## config.mk

```make
export PLATFORM = asap7
export DESIGN_NAME = deserialize_rx
export DESIGN_NICKNAME = d
export VERILOG_FILES = /design/src/rtl/deserialize_pkg.sv /design/src/rtl/deserialize_shreg.sv /design/src/rtl/deserialize_rx.sv
export SDC_FILE = /design/constraint.sdc
export NUM_CORES = 1
export LEC_CHECK = 0
export ABC_AREA = 1
export BUFFER_PORTS_ARGS = -buffer_cell BUFx2_ASAP7_75t_R
export CAP_MARGIN = 5
export CORE_ASPECT_RATIO = 1.1
export CORE_MARGIN = 2
export CORE_UTILIZATION = 45
export CORNER = TC
export CTS_CLUSTER_SIZE = 24
export DETAILED_ROUTE_END_ITERATION = 12
export PLACE_DENSITY = 0.78
export SLEW_MARGIN = 5
export SYNTH_ARGS = -nofsm -noshare
export SYNTH_HDL_FRONTEND = slang
export SYNTH_SLANG_ARGS = --single-unit
```

## constraint.sdc

```tcl
# times in ps, capacitances in fF
create_clock -name input_clock1_clk_1 -period 250 [get_ports input_clock1_clk_1]
set_input_delay 37.5 -clock input_clock1_clk_1 [delete_from_list [all_inputs] [get_ports input_clock1_clk_1]]
set_output_delay 37.5 -clock input_clock1_clk_1 [all_outputs]
set_load 2 [all_outputs]
```

## src/rtl/deserialize_pkg.sv

```systemverilog
// Shared types and constants for the LOAD/SHIFT serial receiver.
// DESERIALIZE_RX_PARITY_EN adds one trailing even-parity bit to every frame.
package deserialize_pkg;

  typedef enum logic {
    IDLE  = 1'b0,
    SHIFT = 1'b1
  } state_e;

`ifdef DESERIALIZE_RX_PARITY_EN
  localparam int PARITY_BITS = 1;
`else
  localparam int PARITY_BITS = 0;
`endif

  // Wide enough to hold the longest frame length (WIDTH+1) without wrap.
  function automatic int cnt_width(input int width);
    return $clog2(width + 2);
  endfunction

endpackage

```

## src/rtl/deserialize_shreg.sv

```systemverilog
// WIDTH-bit capture register; next_o exposes the post-edge value so the word
// can be registered downstream on the same edge that samples its last bit.
module deserialize_shreg #(
  parameter int WIDTH     = 4,
  parameter bit MSB_FIRST = 1'b1
) (
  input  logic             clk_i,
  input  logic             rst_i,
  input  logic             shift_i,
  input  logic             restart_i,
  input  logic             bit_i,
  output logic [WIDTH-1:0] next_o
);

  logic [WIDTH-1:0] data_q;
  logic [WIDTH-1:0] data_d;
  logic [WIDTH-1:0] base;

  always_comb begin
    base   = restart_i ? '0 : data_q;
    data_d = data_q;
    if (restart_i || shift_i) begin
      if (MSB_FIRST) data_d = {base[WIDTH-2:0], bit_i};
      else           data_d = {bit_i, base[WIDTH-1:1]};
    end
  end

  always_ff @(posedge clk_i or posedge rst_i) begin
    if (rst_i) data_q <= '0;
    else       data_q <= data_d;
  end

  assign next_o = data_d;

endmodule

```

## src/rtl/deserialize_rx.sv

```systemverilog
// Serial frame receiver: FSM, bit counter, valid/ready holding register and
// sticky error flags. Parity checking is enabled by DESERIALIZE_RX_PARITY_EN.
module deserialize_rx
  import deserialize_pkg::*;
#(
  parameter  int WIDTH     = 4,
  parameter  bit MSB_FIRST = 1'b1,
  localparam int CW        = cnt_width(WIDTH)
) (
  input  logic             input_clock1_clk_1,
  input  logic             input_push_button1_reset_1,
  input  logic             input_shift_en,
  input  logic             input_serial_data,
  input  logic             input_load_shift,
  input  logic             input_ready,
  input  logic             input_clear_flags,
  output logic [WIDTH-1:0] output_word,
  output logic             output_valid,
  output logic             output_busy,
  output logic [CW-1:0]    output_bit_count,
  output logic             output_framing_error,
  output logic             output_overrun,
  output logic             output_parity_error
);

  localparam int FL = WIDTH + PARITY_BITS;
  localparam logic [CW-1:0] LAST_CNT = CW'(FL - 1);
  localparam logic [CW-1:0] DATA_CNT = CW'(WIDTH);

  state_e           state_q, state_d;
  logic [CW-1:0]    count_q, count_d;
  logic [WIDTH-1:0] word_q, word_d;
  logic             valid_q, valid_d;
  logic             fe_q, fe_d;
  logic             ovr_q, ovr_d;
  logic             par_q, par_d;
  logic             ovr_set;

  logic             strobe_start, strobe_bit, shift_data, complete, cand_par;
  logic [WIDTH-1:0] shreg_next;

  // A load_shift strobe restarts capture whether idle or mid-frame.
  assign strobe_start = input_shift_en & input_load_shift;
  assign strobe_bit   = input_shift_en & ~input_load_shift & (state_q == SHIFT);
  assign shift_data   = strobe_bit & (count_q < DATA_CNT);
  assign complete     = strobe_bit & (count_q == LAST_CNT);

`ifdef DESERIALIZE_RX_PARITY_EN
  // On the parity strobe the register holds, so shreg_next is the data word.
  assign cand_par = ^shreg_next ^ input_serial_data;
`else
  assign cand_par = 1'b0;
`endif

  deserialize_shreg #(
    .WIDTH    (WIDTH),
    .MSB_FIRST(MSB_FIRST)
  ) u_shreg (
    .clk_i    (input_clock1_clk_1),
    .rst_i    (input_push_button1_reset_1),
    .shift_i  (shift_data),
    .restart_i(strobe_start),
    .bit_i    (input_serial_data),
    .next_o   (shreg_next)
  );

  always_comb begin
    state_d = state_q;
    count_d = count_q;
    word_d  = word_q;
    valid_d = valid_q;
    par_d   = par_q;
    ovr_set = 1'b0;

    if (strobe_start) begin
      state_d = SHIFT;
      count_d = CW'(1);
    end else if (complete) begin
      state_d = IDLE;
      count_d = '0;
    end else if (strobe_bit) begin
      count_d = count_q + CW'(1);
    end

    if (complete) begin
      if (!valid_q || input_ready) begin
        word_d  = shreg_next;
        par_d   = cand_par;
        valid_d = 1'b1;
      end else begin
        ovr_set = 1'b1;
      end
    end else if (valid_q && input_ready) begin
      valid_d = 1'b0;
    end

    fe_d  = (fe_q & ~input_clear_flags) | (strobe_start & (state_q == SHIFT));
    ovr_d = (ovr_q & ~input_clear_flags) | ovr_set;
  end

  always_ff @(posedge input_clock1_clk_1 or posedge input_push_button1_reset_1) begin
    if (input_push_button1_reset_1) begin
      state_q <= IDLE;
      count_q <= '0;
      word_q  <= '0;
      valid_q <= 1'b0;
      fe_q    <= 1'b0;
      ovr_q   <= 1'b0;
      par_q   <= 1'b0;
    end else begin
      state_q <= state_d;
      count_q <= count_d;
      word_q  <= word_d;
      valid_q <= valid_d;
      fe_q    <= fe_d;
      ovr_q   <= ovr_d;
      par_q   <= par_d;
    end
  end

  assign output_word          = word_q;
  assign output_valid         = valid_q;
  assign output_busy          = (state_q == SHIFT);
  assign output_bit_count     = count_q;
  assign output_framing_error = fe_q;
  assign output_overrun       = ovr_q;
  assign output_parity_error  = par_q;

endmodule

```

==> results of run 1 <==
-- through the flow --
stage	std cells	setup WS (ps)	instance area (µm²)	utilization (%)	power, mW
2_1_floorplan	107	36.9	13.3	-	0.146
3_3_place_gp	161	29.0	15.4	57.3	0.167
3_5_place_dp	161	24.6	15.4	57.3	0.168
4_1_cts	165	25.8	15.8	58.9	0.218
5_1_grt	165	17.3	15.8	58.9	0.226
6_report	165	25.9	15.8	58.9	0.216
-- cell usage in the layout, fill, tap and decap left out --
cell type,netlist,final
NOR2x2,1,1
NAND2x1,5,5
TIELOx1,1,1
AO21x1,3,3
OA21x2,1,1
AOI21x1,15,15
AO32x1,1,1
NAND3x2,1,1
DFFASRHQNx1,15,15
NOR3x1,6,6
NOR2x1,7,7
AND2x2,1,1
INVx2,1,1
INVx1,25,25
BUFx2,1,20
BUFx10,0,1
OAI21x1,3,3
AO22x1,1,1
INVx4,2,2
TIEHIx1,1,15
-- routing by layer --
layer | vias to the layer above | GRT usage (%)
M3 | 34 | 6.47
M7 | - | 0
M1 | 326 | -
M6 | 0 | 0
M5 | 0 | 1.01
M4 | 12 | 1.85
M2 | 428 | 6.72
-- critical path: stages, from the launching register on --
cell         delay (ps)
DFFASRHQNx1          78
INVx2                26
NAND3x2              22
NOR2x2               22
NAND2x1              21
INVx1                24
AOI21x1              15
-- registers in the layout, summed over array words and instances (netlist names) --
name,cells
output_word,4
u_shreg.data_q,4
output_bit_count,3
output_busy,1
output_framing_error,1
output_overrun,1
output_valid,1
-- worst max-delay path by stage --
stage,startpoint,endpoint,depth (start not counted)
after CTS,output_busy,output_word[2],6
final,output_busy,output_word[2],6
after detailed placement,output_busy,output_word[2],6
after floorplan,output_busy,output_word[1],6
after global placement,output_busy,output_word[3],6
after global routing,output_busy,output_word[3],6
-- cell type report --
class	count	share of cell area, %
clock buffers	4	2.68
inverters	28	8.40
multi-input cells	45	33.2
flip-flops and latches	15	36.0
well taps	40	7.39
tie cells	16	4.43
repair buffers	17	7.85
-- power breakdown --
part | internal, mW | switching [mW] | total (mW) | leakage [nW]
clock | 0.0290 | 0.0230 | 0.0520 | 0.512
sequential | 0.0780 | 0.00850 | 0.0865 | 2.47
combinational | 0.0290 | 0.0487 | 0.0776 | 6.26
total | 0.136 | 0.0801 | 0.216 | 9.24
-- cell families after synthesis --
logic type      Yosys count  synth area share, %
compound gates           24                 21.3
buf+inv                  31                 13.3
flops                    15                 44.7
other cells               2                0.688
simple gates             21                 20.0
==> impl_metrics.csv, run 1 <==
group,metric,value,unit
drt,drc,0,
sta,setup_viol_count_final,0,
drt,wl_m3,107,µm
drt,firstDrtPassIters,2,
finish,syn2layout_area_growth,24.2,%
clocking,ctsLongestPathBuffers,2,
worst_setup_path,required,276,ps
clocking,clockRootBuffer,"BUFx2",
worst_setup_path,r2r_end,"output_word[2]",
sta,slew_viol_final,0,
run,cap_violations,0,
sta,holdWs,15.7,ps
drt,top_layer_used,"M5",
synthesis,synth_area_leaders,"DFFASRHQNx1 45%, AOI21x1 14%, INVx1 8.6%",
global_route,grt_first_pass_wirelength,361,µm
finish,nets,133,
global_route,grt_usage,3.28,%
synthesis,syn_inst,93,
clocking,clock_latency,44,ps
power,power_density,13700,mW/mm²
clocking,clk_pin_slew,29,ps
hold_path,whs_path_depth,3,
drt,finalWirelength,219,µm
synthesis,ys_warn_count,1,
sta,fin_skew,4.13,ps
sta,max_freq,4460,MHz
drt,wl_per_cell,1.33,µm
clocking,cts_tree,"built",
synthesis,syn_avg_cell_area,0.137,µm²
floorplan,die_w,9.07,µm
clocking,cts.sinks,15,
floorplan,die_area,86.8,µm²
clocking,ctsHoldBuffers,0,
outcome,outcome,"completed",
finish,drive_above_1_share,22.4,%
worst_setup_path,cp_data_arrival_time,250,ps
drt,wl_m2,80,µm
clocking,h-tree-depth,1,
worst_setup_path,critPathKind,"reg -> reg",
drt,ant_nets,0,
worst_setup_path,reg2reg_depth,6,
placement,placement.io_buffers,17,
power,leakage,9.24,nW
global_route,gr-total-overflow,0,
hold_path,min_to,"output_framing_error",
finish,num_antenna_cells,0,
sta,period_share,89.6,%
sta,relSlewSlack,61.1,%
hold_path,hp-class,"in -> reg",
synthesis,ys.flop_type,"DFFASRHQNx1",
sta,rsz0062_at_grt,"false",
synthesis,yosysMostFrequentCell,"INVx1",
sta,hold_viol,0,
synthesis,seq_area_frac_synth,44.7,%
floorplan,pin_count,19,
drt,m4_length,22,µm
worst_setup_path,cp-start-kind,"register",
floorplan,rows,20,
synthesis,synthArstFlopShare,100,%
synthesis,yosys.area.top_type,"DFFASRHQNx1",
clocking,ctsResizeCount,0,
sta,fin_crit,224,ps
worst_setup_path,worst_setup_path_end_kind,"register",
placement,gp_congestion,0.491,
floorplan,core_area,26.8,µm²
synthesis,ys_types,20,
global_route,grt_pass1_vias,804,
clocking,postCtsSetupBuffers,0,
floorplan,dieHeight,9.57,µm
worst_setup_path,crit_fanout,5,
power,vdd_drop_max,4.52,mV
finish,num-fill-cells,149,
sta,worst_pin_slew,124,ps
drt,num_vias,800,
synthesis,synth_commonest_cells,"25 x INVx1, 15 x AOI21x1, 15 x DFFASRHQNx1, 7 x NOR2x1, 6 x NOR3x1",
floorplan,start_util,47.4,%
drt,routed_via_density,4.85,
synthesis,yosysTopAreaCellShare,44.7,%
placement,dp_hpwl,191,µm
drt,drt-initial-drc-count,26,
global_route,grt_max_degree,16,
clocking,numCtsBuffers,3,
synthesis,syn_area,12.7,µm²
worst_setup_path,r2r_setup_slack,26,ps
synthesis,ys_ff_latch,15,
finish,multi_input_area,5.25,µm²
hold_path,hp-start,"input_clear_flags",
worst_setup_path,worstReg2RegStart,"output_busy",
finish,regArea,5.69,µm²
sta,fin_tns_setup,0,ps
Note: power is estimated with default switching activity, not from simulation.
==> run 2: changes to the inputs <==
Settings changed: GPL_TIMING_DRIVEN set to 0, SYNTH_HIERARCHICAL set to 1, SYNTH_MINIMUM_KEEP_SIZE set to 0.
==> impl_metrics.csv, run 2 <==
group,metric,value,unit
sta,rsz0062_at_grt,"false",
clocking,h-tree-depth,1,
worst_setup_path,critPathSlowestCell,"DFFASRHQNx1",
finish,syn2layout_area_growth,26.1,%
synthesis,syn_avg_cell_area,0.152,µm²
synthesis,synth_area_leaders,"DFFASRHQNx1 43%, NAND2x2 7.8%, OAI21x1 5.3%",
outcome,outcome,"completed",
power,power_density,14600,mW/mm²
power,vdd_drop_max,5.04,mV
synthesis,synth_commonest_cells,"15 x DFFASRHQNx1, 14 x INVx1, 7 x NAND2x1, 7 x NAND2x2, 6 x OAI21x1",
sta,hold_viol,0,
worst_setup_path,critPathKind,"reg -> reg",
clocking,ctsResizeCount,0,
synthesis,yosysMostFrequentCell,"DFFASRHQNx1",
sta,fin_skew,2.82,ps
floorplan,rows,20,
hold_path,hp-class,"in -> reg",
finish,num_antenna_cells,0,
drt,top_layer_used,"M5",
worst_setup_path,crit_chain,"INVx5 -> NAND3x2 -> NOR2x1 -> BUFx6f -> NOR2x2 -> NAND2x1 -> NAND2x2 -> NAND3x1 -> NAND2x2",
synthesis,ys.flop_type,"DFFASRHQNx1",
run,cap_violations,0,
floorplan,pin_count,19,
floorplan,start_util,47.8,%
worst_setup_path,cp_data_arrival_time,263,ps
synthesis,seq_area_frac_synth,43.4,%
worst_setup_path,path_common_cell,"NAND2x2",
worst_setup_path,worst_setup_path_end_kind,"register",
global_route,grt_first_pass_wirelength,358,µm
placement,dp_hpwl,175,µm
global_route,grt_usage,3.15,%
sta,slew_viol_final,0,
sta,max_freq,4200,MHz
drt,wl_m2,63,µm
clocking,cts.sinks,15,
drt,drc,0,
sta,fin_tns_setup,0,ps
sta,fin_crit,238,ps
synthesis,ys_types,26,
drt,m4_length,19,µm
sta,worst_pin_slew,91.9,ps
global_route,grt_max_degree,12,
drt,finalWirelength,201,µm
sta,relSlewSlack,71.3,%
drt,ant_nets,0,
finish,mostFrequentLayoutCell,"BUFx2",
drt,num_vias,786,
clocking,clk_pin_slew,25,ps
finish,drive_above_1_share,40.2,%
synthesis,synthArstFlopShare,100,%
sta,period_share,95.2,%
placement,placement.io_buffers,17,
synthesis,ys_warn_count,33,
worst_setup_path,required,275,ps
worst_setup_path,crit_fanout,6,
clocking,clock_latency,42,ps
floorplan,die_area,88.3,µm²
clocking,cts_tree,"built",
clocking,clockRootBuffer,"BUFx2",
drt,firstDrtPassIters,2,
drt,wl_per_cell,1.24,µm
finish,final_cell_mix,"23 x BUFx2, 15 x DFFASRHQNx1, 15 x TIEHIx1",
floorplan,core_area,27.4,µm²
global_route,grt_pass1_vias,867,
worst_setup_path,cp-start-kind,"register",
finish,nets,130,
drt,drt-initial-drc-count,13,
worst_setup_path,slowest_delay,76,ps
power,leakage,10.9,nW
floorplan,dieHeight,9.66,µm
sta,setup_viol_count_final,0,
placement,gp_congestion,0.522,
synthesis,ys_ff_latch,15,
drt,wl_m3,99,µm
global_route,gr-total-overflow,0,
synthesis,yosys.area.top_type,"DFFASRHQNx1",
clocking,ctsLongestPathBuffers,2,
synthesis,syn_area,13.1,µm²
synthesis,yosysTopAreaCellShare,43.4,%
power,power.total,0.241,mW
floorplan,die_w,9.15,µm
clocking,numCtsBuffers,3,
synthesis,syn_inst,86,
drt,routed_via_density,4.85,
[run 2: changes by cell type in the layout (fill, tap and decap cells not counted), sizes merged, moves of 2 or more]
| cell | previous run | this run |
|---|---|---|
| AND2 | 1 | 3 |
| AOI21 | 15 | 2 |
| BUF | 21 | 26 |
| INV | 28 | 20 |
| NAND2 | 5 | 14 |
| NAND3 | 1 | 5 |
| NOR3 | 6 | 1 |
| OAI21 | 3 | 6 |
| OAI22 | 0 | 2 |
[run 2: metrics by stage]
step / std cells / hold WS, ps / cell area (µm²) / utilization, % / worst slack, ps
global placement: 156 / 44.7 / 16.1 / 58.7 / -6.31
detailed placement: 156 / 45.3 / 16.1 / 58.7 / -8.06
CTS: 162 / 4.21 / 16.5 / 60.3 / 12.9
finish: 162 / 4.00 / 16.5 / 60.3 / 11.9
floorplan: 99 / 25.0 / 13.7 / - / 1.17
global route: 162 / 2.41 / 16.5 / 60.3 / 3.12
[run 2: critical path, delay by kind of cell, from the launching register on]
family,cells,cell delay [ps]
buffers and inverters,2,38
and+or+nand+nor,7,105
DFF,1,76
[run 2: kinds of logic after synthesis]
| kind of cell | Yosys count | share of synthesized area, % |
|---|---|---|
| xor gates and xnor gates | 1 | 1.22 |
| and+or+nand+nor | 30 | 30.3 |
| buffers and inverters | 23 | 11.3 |
| DFF | 15 | 43.4 |
| other | 3 | 1.00 |
| AOI/OAI and AO/OA | 14 | 12.8 |
[run 2: report_power, final]
part / total, mW / internal, mW / switching, mW
sequential: 0.0933 / 0.0804 / 0.0128
combinational: 0.110 / 0.0469 / 0.0635
clock: 0.0374 / 0.0163 / 0.0212
total: 0.241 / 0.144 / 0.0975
[run 2: cell type report]
class	count	area, µm²
buffer	3	0.365
clock buffer	4	0.292
fill	126	10.9
inverter	20	1.12
multi-input combinational	45	5.80
sequential	15	5.69
tap	40	1.17
tie	16	0.700
timing repair buffer	19	1.40
[run 2: worst paths after layout]
check                      slack, ps  cells after the start                   end                       start
max                               12                      9        output_word[3]                 output_busy
min                                4                      2  output_framing_error           input_clear_flags
max reg2reg                       12                      9        output_word[3]                 output_busy
min reg2reg                       57                      1        output_overrun              output_overrun
max in group asynchronous        198                      3          output_valid  input_push_button1_reset_1
min in group asynchronous         12                      3     u_shreg/data_q[3]  input_push_button1_reset_1
[run 2: metal layers]
layer  track usage [%]  vias to the layer above
M1                   -                      308
M2                5.22                      420
M3                6.55                       40
M4                1.48                       18
M5                2.25                        0
M6                   0                        0
M7                   0                        -
[run 2: timing repair]
action / 4_1_cts / 5_1_grt
setup buffers: 1 / 0
endpoints found under the setup margin: 4 / 0
hold endpoints to repair: 4 / 0
hold buffers: 1 / 0
==> run 3: changes to the inputs <==
Settings changed: ABC_AREA 1 to unset, PLACE_DENSITY 0.78 to 0.79.
==> impl_metrics.csv, run 3 <==
group,metric,value,unit
clocking,cts.sinks,15,
finish,finish.utilization,62.9,%
floorplan,core_area,22.3,µm²
placement,placement.io_buffers,17,
sta,worst_pin_slew,95.2,ps
synthesis,yosysMostFrequentCell,"INVx1",
sta,slew_viol_final,0,
synthesis,syn_avg_cell_area,0.137,µm²
clocking,cts_tree,"built",
synthesis,ys_types,23,
sta,fin_tns_setup,0,ps
floorplan,die_area,78.9,µm²
drt,drc,0,
drt,drt-initial-drc-count,15,
finish,drive_above_1_share,32.5,%
sta,fin_skew,3.43,ps
worst_setup_path,worst_setup_path_end_kind,"register",
global_route,grt_first_pass_wirelength,323,µm
power,power_density,16400,mW/mm²
synthesis,synth_commonest_cells,"21 x INVx1, 15 x DFFASRHQNx1, 9 x NAND2x1, 5 x OA21x2, 3 x OA211x2",
placement,dp_hpwl,159,µm
synthesis,ys.flop_type,"DFFASRHQNx1",
drt,wl_per_cell,1.31,µm
hold_path,hp-class,"in -> reg",
sta,setup_viol_count_final,0,
clocking,numCtsBuffers,3,
sta,rsz0062_at_grt,"false",
global_route,gr-total-overflow,0,
floorplan,rows,18,
sta,fin_crit,244,ps
placement,dp.cells,144,
finish,syn2layout_area_growth,30.9,%
synthesis,ys_ff_latch,15,
global_route,grt_pass1_vias,699,
synthesis,yosys.area.top_type,"DFFASRHQNx1",
sta,max_freq,4110,MHz
drt,finalWirelength,196,µm
synthesis,ys_warn_count,33,
drt,routed_via_density,5.15,
clocking,ctsLongestPathBuffers,2,
global_route,grt_max_degree,12,
sta,hold_viol,0,
worst_setup_path,crit_fanout,8,
outcome,outcome,"completed",
worst_setup_path,cp_data_arrival_time,272,ps
clocking,clock_latency,42,ps
global_route,grt_usage,3.15,%
synthesis,syn_area,10.7,µm²
clocking,h-tree-depth,1,
sta,period_share,97.4,%
placement,gp_congestion,0.512,
finish,mostFrequentLayoutCell,"BUFx2",
worst_setup_path,r2r_setup_slack,6,ps
run,cap_violations,0,
clocking,clk_pin_slew,26,ps
synthesis,synth_area_leaders,"DFFASRHQNx1 53%, INVx1 8.6%, NAND2x1 7.3%",
clocking,clockRootBuffer,"BUFx2",
finish,multi_input_area,3.62,µm²
finish,final_cell_mix,"23 x BUFx2, 21 x INVx1, 15 x DFFASRHQNx1, 15 x TIEHIx1, 9 x NAND2x1",
floorplan,pin_count,19,
drt,firstDrtPassIters,2,
synthesis,syn_inst,78,
drt,num_vias,772,
synthesis,seq_area_frac_synth,53.1,%
finish,num_antenna_cells,0,
floorplan,die_w,8.65,µm
floorplan,dieHeight,9.12,µm
drt,ant_nets,0,
worst_setup_path,cp-start-kind,"register",
synthesis,yosysTopAreaCellShare,53.1,%
worst_setup_path,required,279,ps
floorplan,start_util,48.0,%
power,leakage,8.94,nW
sta,relSlewSlack,70.2,%
finish,finalNonFillerCells,150,
synthesis,synthArstFlopShare,100,%
finish,nets,122,
worst_setup_path,critPathKind,"reg -> reg",
power,vdd_drop_max,5.22,mV
finish,num-fill-cells,136,
finish,regArea,5.69,µm²
-- run 3: cell count changes after synthesis, moves of 3 or more --
cell | previous run | this run
OA21x2 | 1 | 5
NAND2x2 | 7 | 0
NOR2x2 | 3 | 0
NAND3x1 | 4 | 0
OAI21x1 | 6 | 2
OA211x2 | 0 | 3
INVx1 | 14 | 21
-- run 3: repair_timing --
action | CTS | global route
setup buffers | 1 | 0
endpoints found under the hold margin | 4 | 0
resized for setup | 0 | 0
setup endpoints to repair | 4 | 0
hold buffers | 1 | 0
-- run 3: cells by family after synthesis --
| logic type | after synthesis | share of synthesized area (%) |
|---|---|---|
| AOI/OAI and AO/OA | 16 | 16.9 |
| DFF | 15 | 53.1 |
| other | 3 | 1.22 |
| and+or+nand+nor | 20 | 16.9 |
| buffers and inverters | 24 | 12.0 |
-- run 3: area by class of cell --
cell class	count	share of cell area (%)
Clock buffer	4	2.08
Tie cell	16	4.99
Sequential cell	15	40.5
Tap cell	36	7.48
Buffer	3	2.60
Inverter	21	6.55
Multi-Input combinational cell	36	25.8
Timing Repair Buffer	19	9.98
-- run 3: through the flow --
stage / power, mW / area, µm² / setup slack (ps) / hold WS, ps
2_1_floorplan: 0.167 / 11.3 / 13.9 / 25.0
3_3_place_gp: 0.191 / 13.6 / 6.61 / 45.4
3_5_place_dp: 0.192 / 13.6 / 3.42 / 45.9
4_1_cts: 0.231 / 14.0 / 7.32 / 7.08
5_1_grt: 0.239 / 14.0 / 0.154 / 6.52
6_report: 0.229 / 14.0 / 6.43 / 8.06
-- run 3: worst max-delay path, cell delays in order (launching register included) --
cell and delay [ps]:
DFFASRHQNx1 81, OR3x1 40, OR5x1 51, BUFx6f 24
NAND2x1 11, OA21x2 23
-- run 3: final timing paths --
| path | from | endpoint | cells past startpoint |
|---|---|---|---|
| max in group asynchronous | input_push_button1_reset_1 | output_bit_count[2] | 3 |
| min | input_shift_en | output_bit_count[1] | 2 |
| max | output_bit_count[0] | output_word[3] | 5 |
| min reg2reg | output_bit_count[1] | output_bit_count[1] | 1 |
| min in group asynchronous | input_push_button1_reset_1 | u_shreg/data_q[0] | 3 |
| max reg2reg | output_bit_count[0] | output_word[3] | 5 |
-- run 3: per-layer routing --
metal,vias to the layer above,routed length [µm],global-route usage [%]
M4,11,28,2.28
M1,296,-,-
M3,50,93,6.36
M7,-,0,0
M2,415,65,5.71
M6,0,0,0
M5,0,9,1.09
-- run 3: report_power, final --
group          leakage (nW)  switching [mW]  internal (mW)  total, mW
Sequential             2.58          0.0152         0.0858      0.101
Clock                 0.273          0.0220         0.0163     0.0383
Combinational          6.08          0.0435         0.0466     0.0901
Total                  8.94          0.0806          0.149      0.229
